`config.mk`:
```
export PLATFORM = asap7
export DESIGN_NAME = boot_mem_arbiter
export DESIGN_NICKNAME = d
export VERILOG_FILES = /design/src/rtl/boot_mem_arbiter.sv
export SDC_FILE = /design/constraint.sdc
export NUM_CORES = 1
export LEC_CHECK = 0
export BUFFER_PORTS_ARGS = -buffer_cell BUFx2_ASAP7_75t_R
export CAP_MARGIN = 20
export CORE_MARGIN = 1.2
export CORE_UTILIZATION = 52
export CORNER = TC
export CTS_CLUSTER_DIAMETER = 10
export DETAILED_ROUTE_END_ITERATION = 7
export MAX_ROUTING_LAYER = M5
export PLACE_DENSITY = 0.86
export SYNTH_ARGS = -nofsm -noshare
export SYNTH_HDL_FRONTEND = slang
export SYNTH_SLANG_ARGS = --single-unit
```
`constraint.sdc`:
```
# times in ps, capacitances in fF
create_clock -name clk -period 363 [get_ports clk]
set_clock_uncertainty 5 [all_clocks]
set_input_delay 36.3 -clock clk [delete_from_list [all_inputs] [get_ports clk]]
set_output_delay 36.3 -clock clk [all_outputs]
set_load 5 [all_outputs]
```
`src/rtl/boot_mem_arbiter.sv`:
```
// boot_mem_arbiter: shares the data-memory write port between the external loader
// and the RV32I core, and holds the core in reset until loading finishes.
module boot_mem_arbiter #(
    parameter int unsigned ADDR_W       = 32,
    parameter int unsigned DATA_W       = 32,
    parameter int unsigned CNT_W        = 16,
    parameter int unsigned RESET_HOLD   = 4,
    parameter int unsigned BOOT_TIMEOUT = 64
) (
    input  logic              clk,
    input  logic              reset,
    input  logic              Ext_Req,
    input  logic              Ext_MemWrite,
    input  logic [ADDR_W-1:0] Ext_DataAdr,
    input  logic [DATA_W-1:0] Ext_WriteData,
    input  logic              Ext_Done,
    output logic              Ext_Gnt,
    input  logic              Cpu_MemWrite,
    input  logic [ADDR_W-1:0] Cpu_DataAdr,
    input  logic [DATA_W-1:0] Cpu_WriteData,
    output logic              Mem_MemWrite,
    output logic [ADDR_W-1:0] Mem_DataAdr,
    output logic [DATA_W-1:0] Mem_WriteData,
    output logic              Cpu_Reset,
    output logic [CNT_W-1:0]  Load_Count,
    output logic [1:0]        State
);

    typedef enum logic [1:0] {
        StIdle    = 2'd0,
        StLoad    = 2'd1,
        StRelease = 2'd2,
        StRun     = 2'd3
    } state_e;

    state_e           state_q;
    logic [31:0]      idle_q;
    logic [31:0]      hold_q;
    logic [CNT_W-1:0] load_q;

    // FSM plus idle, hold and loaded-word counters.
    always_ff @(posedge clk) begin
        if (reset) begin
            state_q <= StIdle;
            idle_q  <= '0;
            hold_q  <= '0;
            load_q  <= '0;
        end else begin
            unique case (state_q)
                StIdle: begin
                    if (Ext_Req) begin
                        state_q <= StLoad;
                        idle_q  <= '0;
                        load_q  <= '0;
                    end else if ((BOOT_TIMEOUT != 0) && (idle_q == BOOT_TIMEOUT - 1)) begin
                        // No loader showed up: boot whatever is in memory.
                        state_q <= StRelease;
                        idle_q  <= '0;
                    end else begin
                        idle_q <= idle_q + 32'd1;
                    end
                end
                StLoad: begin
                    // The write in the Done cycle still counts.
                    if (Ext_MemWrite && (load_q != '1)) begin
                        load_q <= load_q + 1'b1;
                    end
                    if (Ext_Done) begin
                        state_q <= StRelease;
                    end
                end
                StRelease: begin
                    if (hold_q == RESET_HOLD - 1) begin
                        state_q <= StRun;
                        hold_q  <= '0;
                    end else begin
                        hold_q <= hold_q + 32'd1;
                    end
                end
                StRun: begin
                    if (Ext_Req) begin
                        state_q <= StLoad;
                        load_q  <= '0;
                    end
                end
                default: state_q <= StIdle;
            endcase
        end
    end

    // Output decode and zero-latency write-port mux from the registered state.
    always_comb begin
        Ext_Gnt       = (state_q == StLoad);
        Cpu_Reset     = (state_q != StRun);
        Load_Count    = load_q;
        State         = state_q;
        Mem_MemWrite  = 1'b0;
        Mem_DataAdr   = '0;
        Mem_WriteData = '0;
        if (state_q == StLoad) begin
            Mem_MemWrite  = Ext_MemWrite;
            Mem_DataAdr   = Ext_DataAdr;
            Mem_WriteData = Ext_WriteData;
        end else if (state_q == StRun) begin
            Mem_MemWrite  = Cpu_MemWrite;
            Mem_DataAdr   = Cpu_DataAdr;
            Mem_WriteData = Cpu_WriteData;
        end
    end

endmodule
```
==> run metrics, run 1 <==
vias in the first global route=6,249; adder-cell area share of the yosys netlist=0; Yosys warnings=1; # IOs=219; top post-synthesis cells by count=154 x AND2x2, 82 x DFFHQNx1, 76 x AO21x1; library cells used by synthesis=32; transition time at the pin with the least slew margin=about 150 ps; most prevalent standard cell on the critical path=AND2x2; maximum clock frequency=between 2 and 3 GHz; first-pass GRT wire length=approximately 3.1 mm; area of the mapped netlist=around 80 µm²; M2 track demand over resource=0.249; Post-Place Setup Slack=~32 ps; maximum buffer depth of the clock tree=2; pin count of the biggest net entering global routing=just under 70; total clock buffers created by CTS=9; core area=~150 µm²; largest driver fanout on the critical path=67; overflow left after global routing=0; Hold Vio Cnt, Final=0; top cells by area, synth=DFFHQNx1 29%, AND2x2 16%, AO21x1 8.1%, OR4x1 5.2%, OR3x1 4.4%; x dimension of the die=~15 µm; final setup vio count=0; share of the cycle needed by the critical path after routing=0.966; Post-Synthesis Mean Instance Area=between 0.1 and 0.15 µm²; Data required, critical path=around 320 ps; highest ir drop seen on vdd=around 0.0019 V; clock sinks=between 80 and 90; worst endpoint data arrival time=309 ps; compound-cell area share of the yosys netlist=0.150; dominant cell type by area after synthesis=DFFHQNx1; cell count after placement=approximately 980; fraction of final layout cells with drive strength greater than 1=0.526; instance area after placement=between 90 and 100 µm²; mean number of vias per cell=7.01; Slew Limit Fails=0; post-layout instance area=between 100 and 150 µm²; clock root cell=BUFx4; CTS clk-pin slew, worst paths=approximately 23 ps; final core area utilization=0.661; final critical delay including setup and external delays=approximately 350 ps; global placement routability congestion=about 0.63; sequential area share after synthesis=0.292; slowest cell on the critical path=DFFHQNx2; Post-Route Setup TNS=0 ps; start-to-end type of the worst setup path=flop to output port; area fraction in and, or, nand and nor cells after synthesis=0.444; number of cell rows=between 40 and 50; PnR worst setup slack=approximately 12 ps; number of instances in the synthesized netlist=around 700; buffers and inverters on the worst path=2; share of Yosys cell area claimed by the top area cell type=0.292; CP peak stage delay=approximately 76 ps; count of cells resized by post-cts repair=0; iteration count of the initial detailed-routing pass=4; worst hold-check slack=3.52 ps; most common cell in the synthesized netlist=AND2x2; syn nets=around 840; number of violations of the max-capacitance limit=0; critical path, cell by cell=BUFx6f, AND2x2, AO21x1, AND2x2, BUFx2; DRC violation count after routing=0; kind of end point of the critical path=output port; Antenna Violating Nets Remaining=0; Worst Hold Class=primary input to flop; deepest level of the CTS H-tree=3; FF+latch count, synth=82; clock tree from TritonCTS=built; startpoint kind of the worst setup timing path=flop; n_diodes=0; static leakage=96.1 nW; cell type group with the largest total delay on the critical path=flip-flops; most instantiated flip-flop cell in the synthesis netlist=DFFHQNx1; Buffers on Ports=~220; synthesis-to-layout area growth=22.4%; number of fill cells=approximately 830; initial core utilization=0.540; HPWL after detailed placement=between 1.5 and 2 mm; fraction of registers with async set or reset after synthesis=0; number of violations reported at the end of detailed-routing iteration 0=approximately 310; area share of xor/xnor cells in the synthesized design=0.0490; count of placed standard cells in the final layout, fillers left out=approximately 1,000; worst-skew pair later-pin latency=approximately 65 ps; Global Route M4 Usage=0.0355; Avg WL per Cell=between 1.5 and 2 µm; dominant combinational cell family by area after synthesis=simple AND/OR/NAND/NOR gates; unrepaired setup endpoints after global routing=no; DR vias=7,019; power per standard cell area=about 7000 nW/µm²; run status=complete, no violations; final net count=between 1,000 and 1,500; DIE AREA=about 220 µm²; total power consumption of the routed design=roughly 0.7 mW; worst rel slew slack=0.545; aggregate global-route resource usage=0.136; total wire length after detailed routing=between 1.5 and 2 mm; most crowded layer after global routing=M2; height of the die=approximately 15 µm; global routing usage on M3=0.190
[kinds of logic after synthesis]
family | Yosys count
compound gates | 122
buf+inv | 83
xor+xnor | 25
simple gates | 391
flops | 82
[area by class of cell]
type,count,area (µm²),share of cell area
Multi-Input combinational cell,538,52.6,0.525
Sequential cell,82,23.9,0.239
Timing Repair Buffer,238,17.7,0.177
Tap cell,90,2.62,0.0262
Inverter,37,1.66,0.0166
Clock buffer,13,1.43,0.0143
Clock inverter,3,0.248,0.00247
[sequential cells by signal (all words and copies together), names as in the netlist]
signal      cells
State           2
idle_q         32
Load_Count     16
hold_q         32
[repair_timing]
item                       in CTS  in global routing
setup endpoints to repair       0                  6
setup buffers                   0                  2
hold buffers                    2                  0
hold endpoints to repair        2                  0
[layout by cell type (no fill, tap or decap), types with 2 or more instances in the layout]
cell	count
AND5x1	7
AO32x1	10
INVx1	35
BUFx6f	2
BUFx4	9
NOR2x1	20
OAI21x1	21
OR5x1	14
AO21x1	76
AND3x1	32
NAND2x1	26
BUFx2	221
OA21x2	3
OR4x1	42
NOR3x1	7
BUFx3	16
OR2x2	27
BUFx4f	2
INVx3	3
AND2x2	154
OA211x2	5
AND4x1	16
OA31x2	2
DFFHQNx1	81
OR3x1	41
AND3x2	3
AOI21x1	3
XNOR2x2	4
XOR2x2	21
[routing by layer]
metal,up-vias,part of all wire,wire length [µm]
M5,0,0.045,89
M1,2853,-,-
M2,3595,0.40,806
M3,472,0.44,881
M4,99,0.11,220
M7,-,0,0
M6,0,0,0
[worst paths after layout]
| path | from | depth (start not counted) | slack (ps) | endpoint |
|---|---|---|---|---|
| setup / recovery | State[1]$_SDFFE_PP0P_ | 5 | 12 | Mem_WriteData[30] |
| hold / removal | Ext_Req | 3 | 4 | State[1]$_SDFFE_PP0P_ |
| setup reg to reg | idle_q[1]$_SDFFE_PP0P_ | 5 | 30 | idle_q[30]$_SDFFE_PP0P_ |
| hold reg to reg | Load_Count[13]$_SDFFE_PP0P_ | 1 | 57 | Load_Count[13]$_SDFFE_PP0P_ |
[power by group]
group | total [mW] | internal, mW | switching, mW
Clock | 0.166 | 0.0728 | 0.0927
Combinational | 0.259 | 0.125 | 0.134
Sequential | 0.273 | 0.270 | 0.00340
[worst register-to-register path: stages, from the launching register on]
cell and delay (ps):
DFFHQNx1 67, OR5x1 63, OR4x1 73, OR4x1 58
XOR2x2 40, AND2x4 18
No activity file was read; power rests on OpenSTA's default activity.
==> run 2: changes to the inputs <==
--- a/config.mk
+++ b/config.mk
@@ -10,4 +10,5 @@
 export CORE_MARGIN = 1.2
-export CORE_UTILIZATION = 52
+export CORE_UTILIZATION = 53
 export CORNER = TC
+export CTS_BUF_LIST = BUFx8_ASAP7_75t_R
 export CTS_CLUSTER_DIAMETER = 10
@@ -15,3 +16,3 @@
 export MAX_ROUTING_LAYER = M5
-export PLACE_DENSITY = 0.86
+export PLACE_DENSITY = 0.88
 export SYNTH_ARGS = -nofsm -noshare
--- a/constraint.sdc
+++ b/constraint.sdc
@@ -5,2 +5,2 @@
 set_output_delay 36.3 -clock clk [all_outputs]
-set_load 5 [all_outputs]
+set_load 10 [all_outputs]
==> run 2 against run 1 <==
Compared with the run above:
- clock power up 11%
- first-iteration DRC count fell by 2.2%
- sequential power is essentially flat
- via count is 0.90% higher
- sequential share of layout area is 0.059 points lower
- total power is 10% higher
- non-clock buffer count shrank 2
- core utilization grew 0.74 points
- critical path depth stayed put
- global-route usage is 0.36 points higher
==> run metrics, run 2 (synthesized netlist as in run 1, its figures left out) <==
x dimension of the die=between 10 and 15 µm; Min-Delay Endpoint=State[0]$_SDFFE_PP0P_; core area=around 150 µm²; most prevalent standard cell on the critical path=AND2x2; worst-skew pair later-pin latency=55 ps; initial core utilization=0.545; final critical delay including setup and external delays=352 ps; n_diodes=0; maximum clock frequency=2.84 GHz; fraction of final layout cells with drive strength greater than 1=0.524; Data required, critical path=between 300 and 400 ps; count of placed standard cells in the final layout, fillers left out=approximately 1,000; Min-Delay Startpoint=Ext_Done; cell type group with the largest total delay on the critical path=buffers and inverters; clock sinks=just over 80; post-layout instance area=approximately 100 µm²; transition time at the pin with the least slew margin=150 ps; aggregate global-route resource usage=0.139; share of the cycle needed by the critical path after routing=0.969; worst hold-check slack=around 6.5 ps; leading cell type in the layout, fill and taps excluded=BUFx2; post-cts hold buffer count=0; instance area after placement=about 100 µm²; Antenna Violating Nets Remaining=0; run status=complete, no violations; number of violations of the max-capacitance limit=0; first-pass GRT wire length=approximately 3.2 mm; Hold Vio Cnt, Final=0; Slew Limit Fails=0; final net count=1,038; unrepaired setup endpoints after global routing=no; clock tree from TritonCTS=built; DIE AREA=between 200 and 250 µm²; number of cell rows=45; minimum setup slack among reg-to-reg paths=31 ps; maximum buffer depth of the clock tree=2; final setup vio count=0; overflow left after global routing=0; global routing usage on M3=0.205; total clock buffers created by CTS=9; number of fill cells=806; startpoint kind of the worst setup timing path=flop; count of cells resized by post-cts repair=0; height of the die=roughly 15 µm; vias in the first global route=6,203; mean number of vias per cell=7.09; most crowded layer after global routing=M2; Avg WL per Cell=roughly 2.0 µm; iteration count of the initial detailed-routing pass=4; HPWL after detailed placement=about 1.6 mm; CTS clk-pin slew, worst paths=17 ps; critical path, cell by cell=BUFx10, AND2x2, AO21x1, AND2x2, BUFx2; Post-Route Setup TNS=0 ps; clock root cell=BUFx8; endpoint of the worst-slack reg-to-reg timing path=idle_q[26]$_SDFFE_PP0P_; area occupied by multi-input gates=roughly 53 µm²; global placement routability congestion=0.636; largest driver fanout on the critical path=68; DRC violation count after routing=0; synthesis-to-layout area growth=22.7%; CP peak stage delay=roughly 77 ps; Storage cell area=23.9 µm²; DR vias=around 7,100; logic depth of the worst register-to-register path=5; worst endpoint data arrival time=slightly above 300 ps; Buffers on Ports=approximately 220; cell count after placement=about 980; highest ir drop seen on vdd=0.00282 V; Global Route M4 Usage=0.0404; deepest level of the CTS H-tree=3; start-to-end type of the worst setup path=flop to output port; leading cell types in the layout, fill and taps excluded=218 x BUFx2, 154 x AND2x2, 81 x DFFHQNx1, 76 x AO21x1, 42 x OR4x1; total wire length after detailed routing=between 2 and 2.5 mm; number of violations reported at the end of detailed-routing iteration 0=between 300 and 400; buffers and inverters on the worst path=2; # IOs=approximately 220; static leakage=96.8 nW; final core area utilization=0.669; M2 track demand over resource=0.248; worst hold path cell count=3; startpoint of the most critical register-to-register path=idle_q[2]$_SDFFE_PP0P_; power per standard cell area=roughly 7700 nW/µm²; pin count of the biggest net entering global routing=69; total setup buffers inserted after CTS=0; slowest cell on the critical path=DFFHQNx2; worst rel slew slack=0.531; kind of end point of the critical path=output port; Worst Hold Class=primary input to flop
run 2: cell types whose count changed in the layout (fill, tap and decap cells not counted), sizes merged:
| cell | change |
|---|---|
| BUF | -6 |
| INV | +4 |
run 2: per-stage QoR:
stage	total power [mW]	worst slack, ps
detailed placement	0.593	29.1
floorplan	0.533	48.4
global placement	0.592	34.4
global route	0.789	9.36
CTS	0.771	22.9
finish	0.769	11.4
run 2: worst max-delay path by stage:
stage / startpoint / to / slack, ps / cells after the start
after floorplan: idle_q[0]$_SDFFE_PP0P_ / idle_q[30]$_SDFFE_PP0P_ / 48 / 6
after global placement: idle_q[1]$_SDFFE_PP0P_ / idle_q[30]$_SDFFE_PP0P_ / 34 / 5
after detailed placement: idle_q[1]$_SDFFE_PP0P_ / idle_q[26]$_SDFFE_PP0P_ / 29 / 5
after CTS: State[1]$_SDFFE_PP0P_ / Mem_WriteData[13] / 23 / 5
after global routing: State[1]$_SDFFE_PP0P_ / Mem_WriteData[1] / 9 / 5
final: State[1]$_SDFFE_PP0P_ / Mem_WriteData[21] / 11 / 5
run 2: layout make-up:
class,instances,area share
sequential,82,0.238
tap,90,0.0261
timing repair buffer,236,0.176
clock buffer,9,0.0157
clock inverter,7,0.00435
multi-input combinational,538,0.524
inverter,37,0.0165
run 2: tightest hold or removal path: cells and delay by family:
kind | cells | cell delay [ps]
and+or+nand+nor | 2 | 25
buffers and inverters | 1 | 17
run 2: metal layers:
layer	share of wire	vias up	routed length, µm
M4	0.11	95	224
M7	0	-	0
M6	0	0	0
M3	0.46	499	935
M5	0.034	0	68
M2	0.39	3639	784
M1	-	2849	-
run 2: power breakdown:
group          internal, mW  total [mW]  leakage (nW)  switching (mW)
clock                0.0898       0.185          2.56          0.0956
combinational         0.124       0.308          76.2           0.183
sequential            0.272       0.276          18.0         0.00388
==> run 3: changes to the inputs <==
Settings changed: BUFFER_PORTS_ARGS -buffer_cell BUFx2_ASAP7_75t_R to -buffer_cell BUFx4_ASAP7_75t_R, CELL_PAD_IN_SITES_DETAIL_PLACEMENT set to 2, CELL_PAD_IN_SITES_GLOBAL_PLACEMENT set to 2, CORE_UTILIZATION 53 to 29, PLACE_DENSITY 0.88 to 0.85.
Clock period 363 ps to 320 ps, I/O delays scaled along.
==> run 3 against run 2 <==
Compared with the run above:
- worst hold slack got worse by 2.8 ps
- die area increased by 68%
- via count increased by 3.0%
- register-to-register slack got worse by 20 ps
- total power increased by 22%
- global-route usage decreased by 3.1 points
- the flow now finishes with violations (negative setup slack)
- largest cell class unchanged
- critical path type unchanged
- largest power group unchanged
==> run metrics, run 3 (synthesized netlist as in run 1, its figures left out) <==
run status=finished with violations; violations in the final reports=negative setup slack; Global Route M4 Usage=0.0244; worst endpoint data arrival time=284 ps; total wire length after detailed routing=roughly 2.6 mm; endpoint of the worst-slack reg-to-reg timing path=idle_q[30]$_SDFFE_PP0P_; core area=between 200 and 300 µm²; Worst Hold Class=primary input to flop; pin count of the biggest net entering global routing=67; fraction of final layout cells with drive strength greater than 1=0.542; startpoint kind of the worst setup timing path=flop; DR vias=between 7,000 and 8,000; global placement routability congestion=0.634; switching share of power=0.361; maximum clock frequency=3.12 GHz; Int Power=~0.6 mW; critical path, cell by cell=INVx3, BUFx5, AND2x2, BUFx4; M2 track demand over resource=0.211; share of the cycle needed by the critical path after routing=1.00; maximum buffer depth of the clock tree=2; count of placed standard cells in the final layout, fillers left out=between 1,000 and 1,500; unrepaired setup endpoints after global routing=yes; Min-Delay Endpoint=hold_q[2]$_SDFFE_PP0P_; total clock buffers created by CTS=9; overflow left after global routing=0; n_diodes=0; iteration count of the initial detailed-routing pass=3; leading cell type in the layout, fill and taps excluded=BUFx4; aggregate global-route resource usage=0.108; number of violations of the max-capacitance limit=0; cell type group with the largest total delay on the critical path=buffers and inverters; Buffers on Ports=between 200 and 250; number of cell rows=just over 60; slowest cell on the critical path=DFFHQNx1; most crowded layer after global routing=M2; number of violations reported at the end of detailed-routing iteration 0=between 200 and 250; Avg WL per Cell=about 2.4 µm; transition time at the pin with the least slew margin=between 100 and 150 ps; largest driver fanout on the critical path=between 60 and 70; clock root cell=BUFx8; HPWL after detailed placement=about 2.1 mm; start-to-end type of the worst setup path=flop to output port; synthesis-to-layout area growth=37.0%; PnR worst setup slack=-0.626 ps; kind of end point of the critical path=output port; worst-skew pair later-pin latency=between 50 and 60 ps; minimum setup slack among reg-to-reg paths=11 ps; leading cell types in the layout, fill and taps excluded=188 x BUFx4, 153 x AND2x2, 81 x DFFHQNx1, 76 x AO21x1, 43 x BUFx3; sequential share of power=0.330; Slew Limit Fails=0; initial core utilization=0.297; buffers and inverters on the worst path=3; total power consumption of the routed design=about 0.94 mW; final setup vio count=3; CTS clk-pin slew, worst paths=between 15 and 20 ps; Antenna Violating Nets Remaining=0; worst rel slew slack=0.625; cell count after placement=around 1,000; vias in the first global route=between 7,000 and 8,000; Hold Vio Cnt, Final=0; CP peak stage delay=roughly 65 ps; x dimension of the die=roughly 19 µm; final core area utilization=0.407; proportion of power drawn by the clock network=0.235; static leakage=120 nW; mean number of vias per cell=between 6 and 7; deepest level of the CTS H-tree=3; final net count=about 1,100; combinational share of power=0.435; number of fill cells=1,735; first-pass GRT wire length=about 3.9 mm; startpoint of the most critical register-to-register path=idle_q[2]$_SDFFE_PP0P_; clock sinks=82; Data required, critical path=283 ps; clock tree from TritonCTS=built; height of the die=approximately 19 µm; DIE AREA=between 300 and 400 µm²; logic depth of the worst register-to-register path=5; post-cts hold buffer count=0; highest ir drop seen on vdd=~0.0025 V; global routing usage on M3=0.154; worst hold path cell count=2; final critical delay including setup and external delays=321 ps; # IOs=roughly 220; power per standard cell area=roughly 8400 nW/µm²; DRC violation count after routing=0; Min-Delay Startpoint=reset; Switching Power=between 0.3 and 0.4 mW
-- run 3: cell count changes in the layout (fill, tap and decap cells not counted), sizes merged --
cell  before  now
BUF      245  280
-- run 3: what timing repair did --
| action | 4_1_cts | 5_1_grt |
|---|---|---|
| endpoints found under the setup margin | 66 | 54 |
| setup buffers | 2 | 0 |
| resized for setup | 9 | 35 |
| cloned | 1 | 0 |
-- run 3: worst register-to-register path, stage delays in order, from the launching register on --
cell      delay (ps)
DFFHQNx1          62
OR5x1             57
OR4x1             61
OR4x1             55
XOR2x2            40
AND2x4            18
-- run 3: worst max path at each step --
| stage | startpoint | to | depth (start not counted) |
|---|---|---|---|
| 3_5_place_dp | idle_q[2]$_SDFFE_PP0P_ | idle_q[30]$_SDFFE_PP0P_ | 5 |
| 2_1_floorplan | idle_q[0]$_SDFFE_PP0P_ | idle_q[30]$_SDFFE_PP0P_ | 6 |
| 5_1_grt | State[1]$_SDFFE_PP0P_ | Mem_WriteData[3] | 6 |
| 6_report | State[0]$_SDFFE_PP0P_ | Mem_WriteData[0] | 4 |
| 4_1_cts | State[1]$_SDFFE_PP0P_ | Mem_WriteData[14] | 6 |
| 3_3_place_gp | idle_q[2]$_SDFFE_PP0P_ | idle_q[26]$_SDFFE_PP0P_ | 5 |
-- run 3: power groups by stage --
stage	logic, mW	clock network [mW]	registers, mW
2_1_floorplan	0.282	0	0.323
3_3_place_gp	0.395	0	0.322
3_5_place_dp	0.398	0	0.323
4_1_cts	0.407	0.225	0.311
5_1_grt	0.423	0.235	0.310
6_report	0.409	0.222	0.311
-- run 3: metal layers --
metal | part of all wire | up-vias | routed length (µm)
M7 | 0 | - | 0
M6 | 0 | 0 | 0
M5 | 0.017 | 0 | 44
M4 | 0.090 | 48 | 236
M3 | 0.43 | 344 | 1120
M2 | 0.46 | 3980 | 1210
M1 | - | 2919 | -
-- run 3: final cells by class --
type / count / area [µm²] / share of cell area
clock inverters: 7 / 0.539 / 0.00481
inverters: 37 / 1.69 / 0.0151
clock buffers: 9 / 1.57 / 0.0140
flip-flops and latches: 82 / 23.9 / 0.213
multi-input cells: 538 / 52.6 / 0.469
well taps: 122 / 3.56 / 0.0317
repair buffers: 271 / 28.3 / 0.252
-- run 3: per-stage QoR --
| step | worst slack [ps] | hold WS [ps] | instance area (µm²) | TNS (ps) |
|---|---|---|---|---|
| 6_report | -0.626 | 3.73 | 112 | -1.65 |
| 5_1_grt | -0.494 | 1.95 | 112 | -0.885 |
| 4_1_cts | 1.20 | 1.53 | 112 | 0 |
| 3_5_place_dp | 9.61 | 62.3 | 109 | 0 |
| 3_3_place_gp | 14.9 | 62.1 | 109 | 0 |
| 2_1_floorplan | 5.44 | 38.4 | 81.9 | 0 |
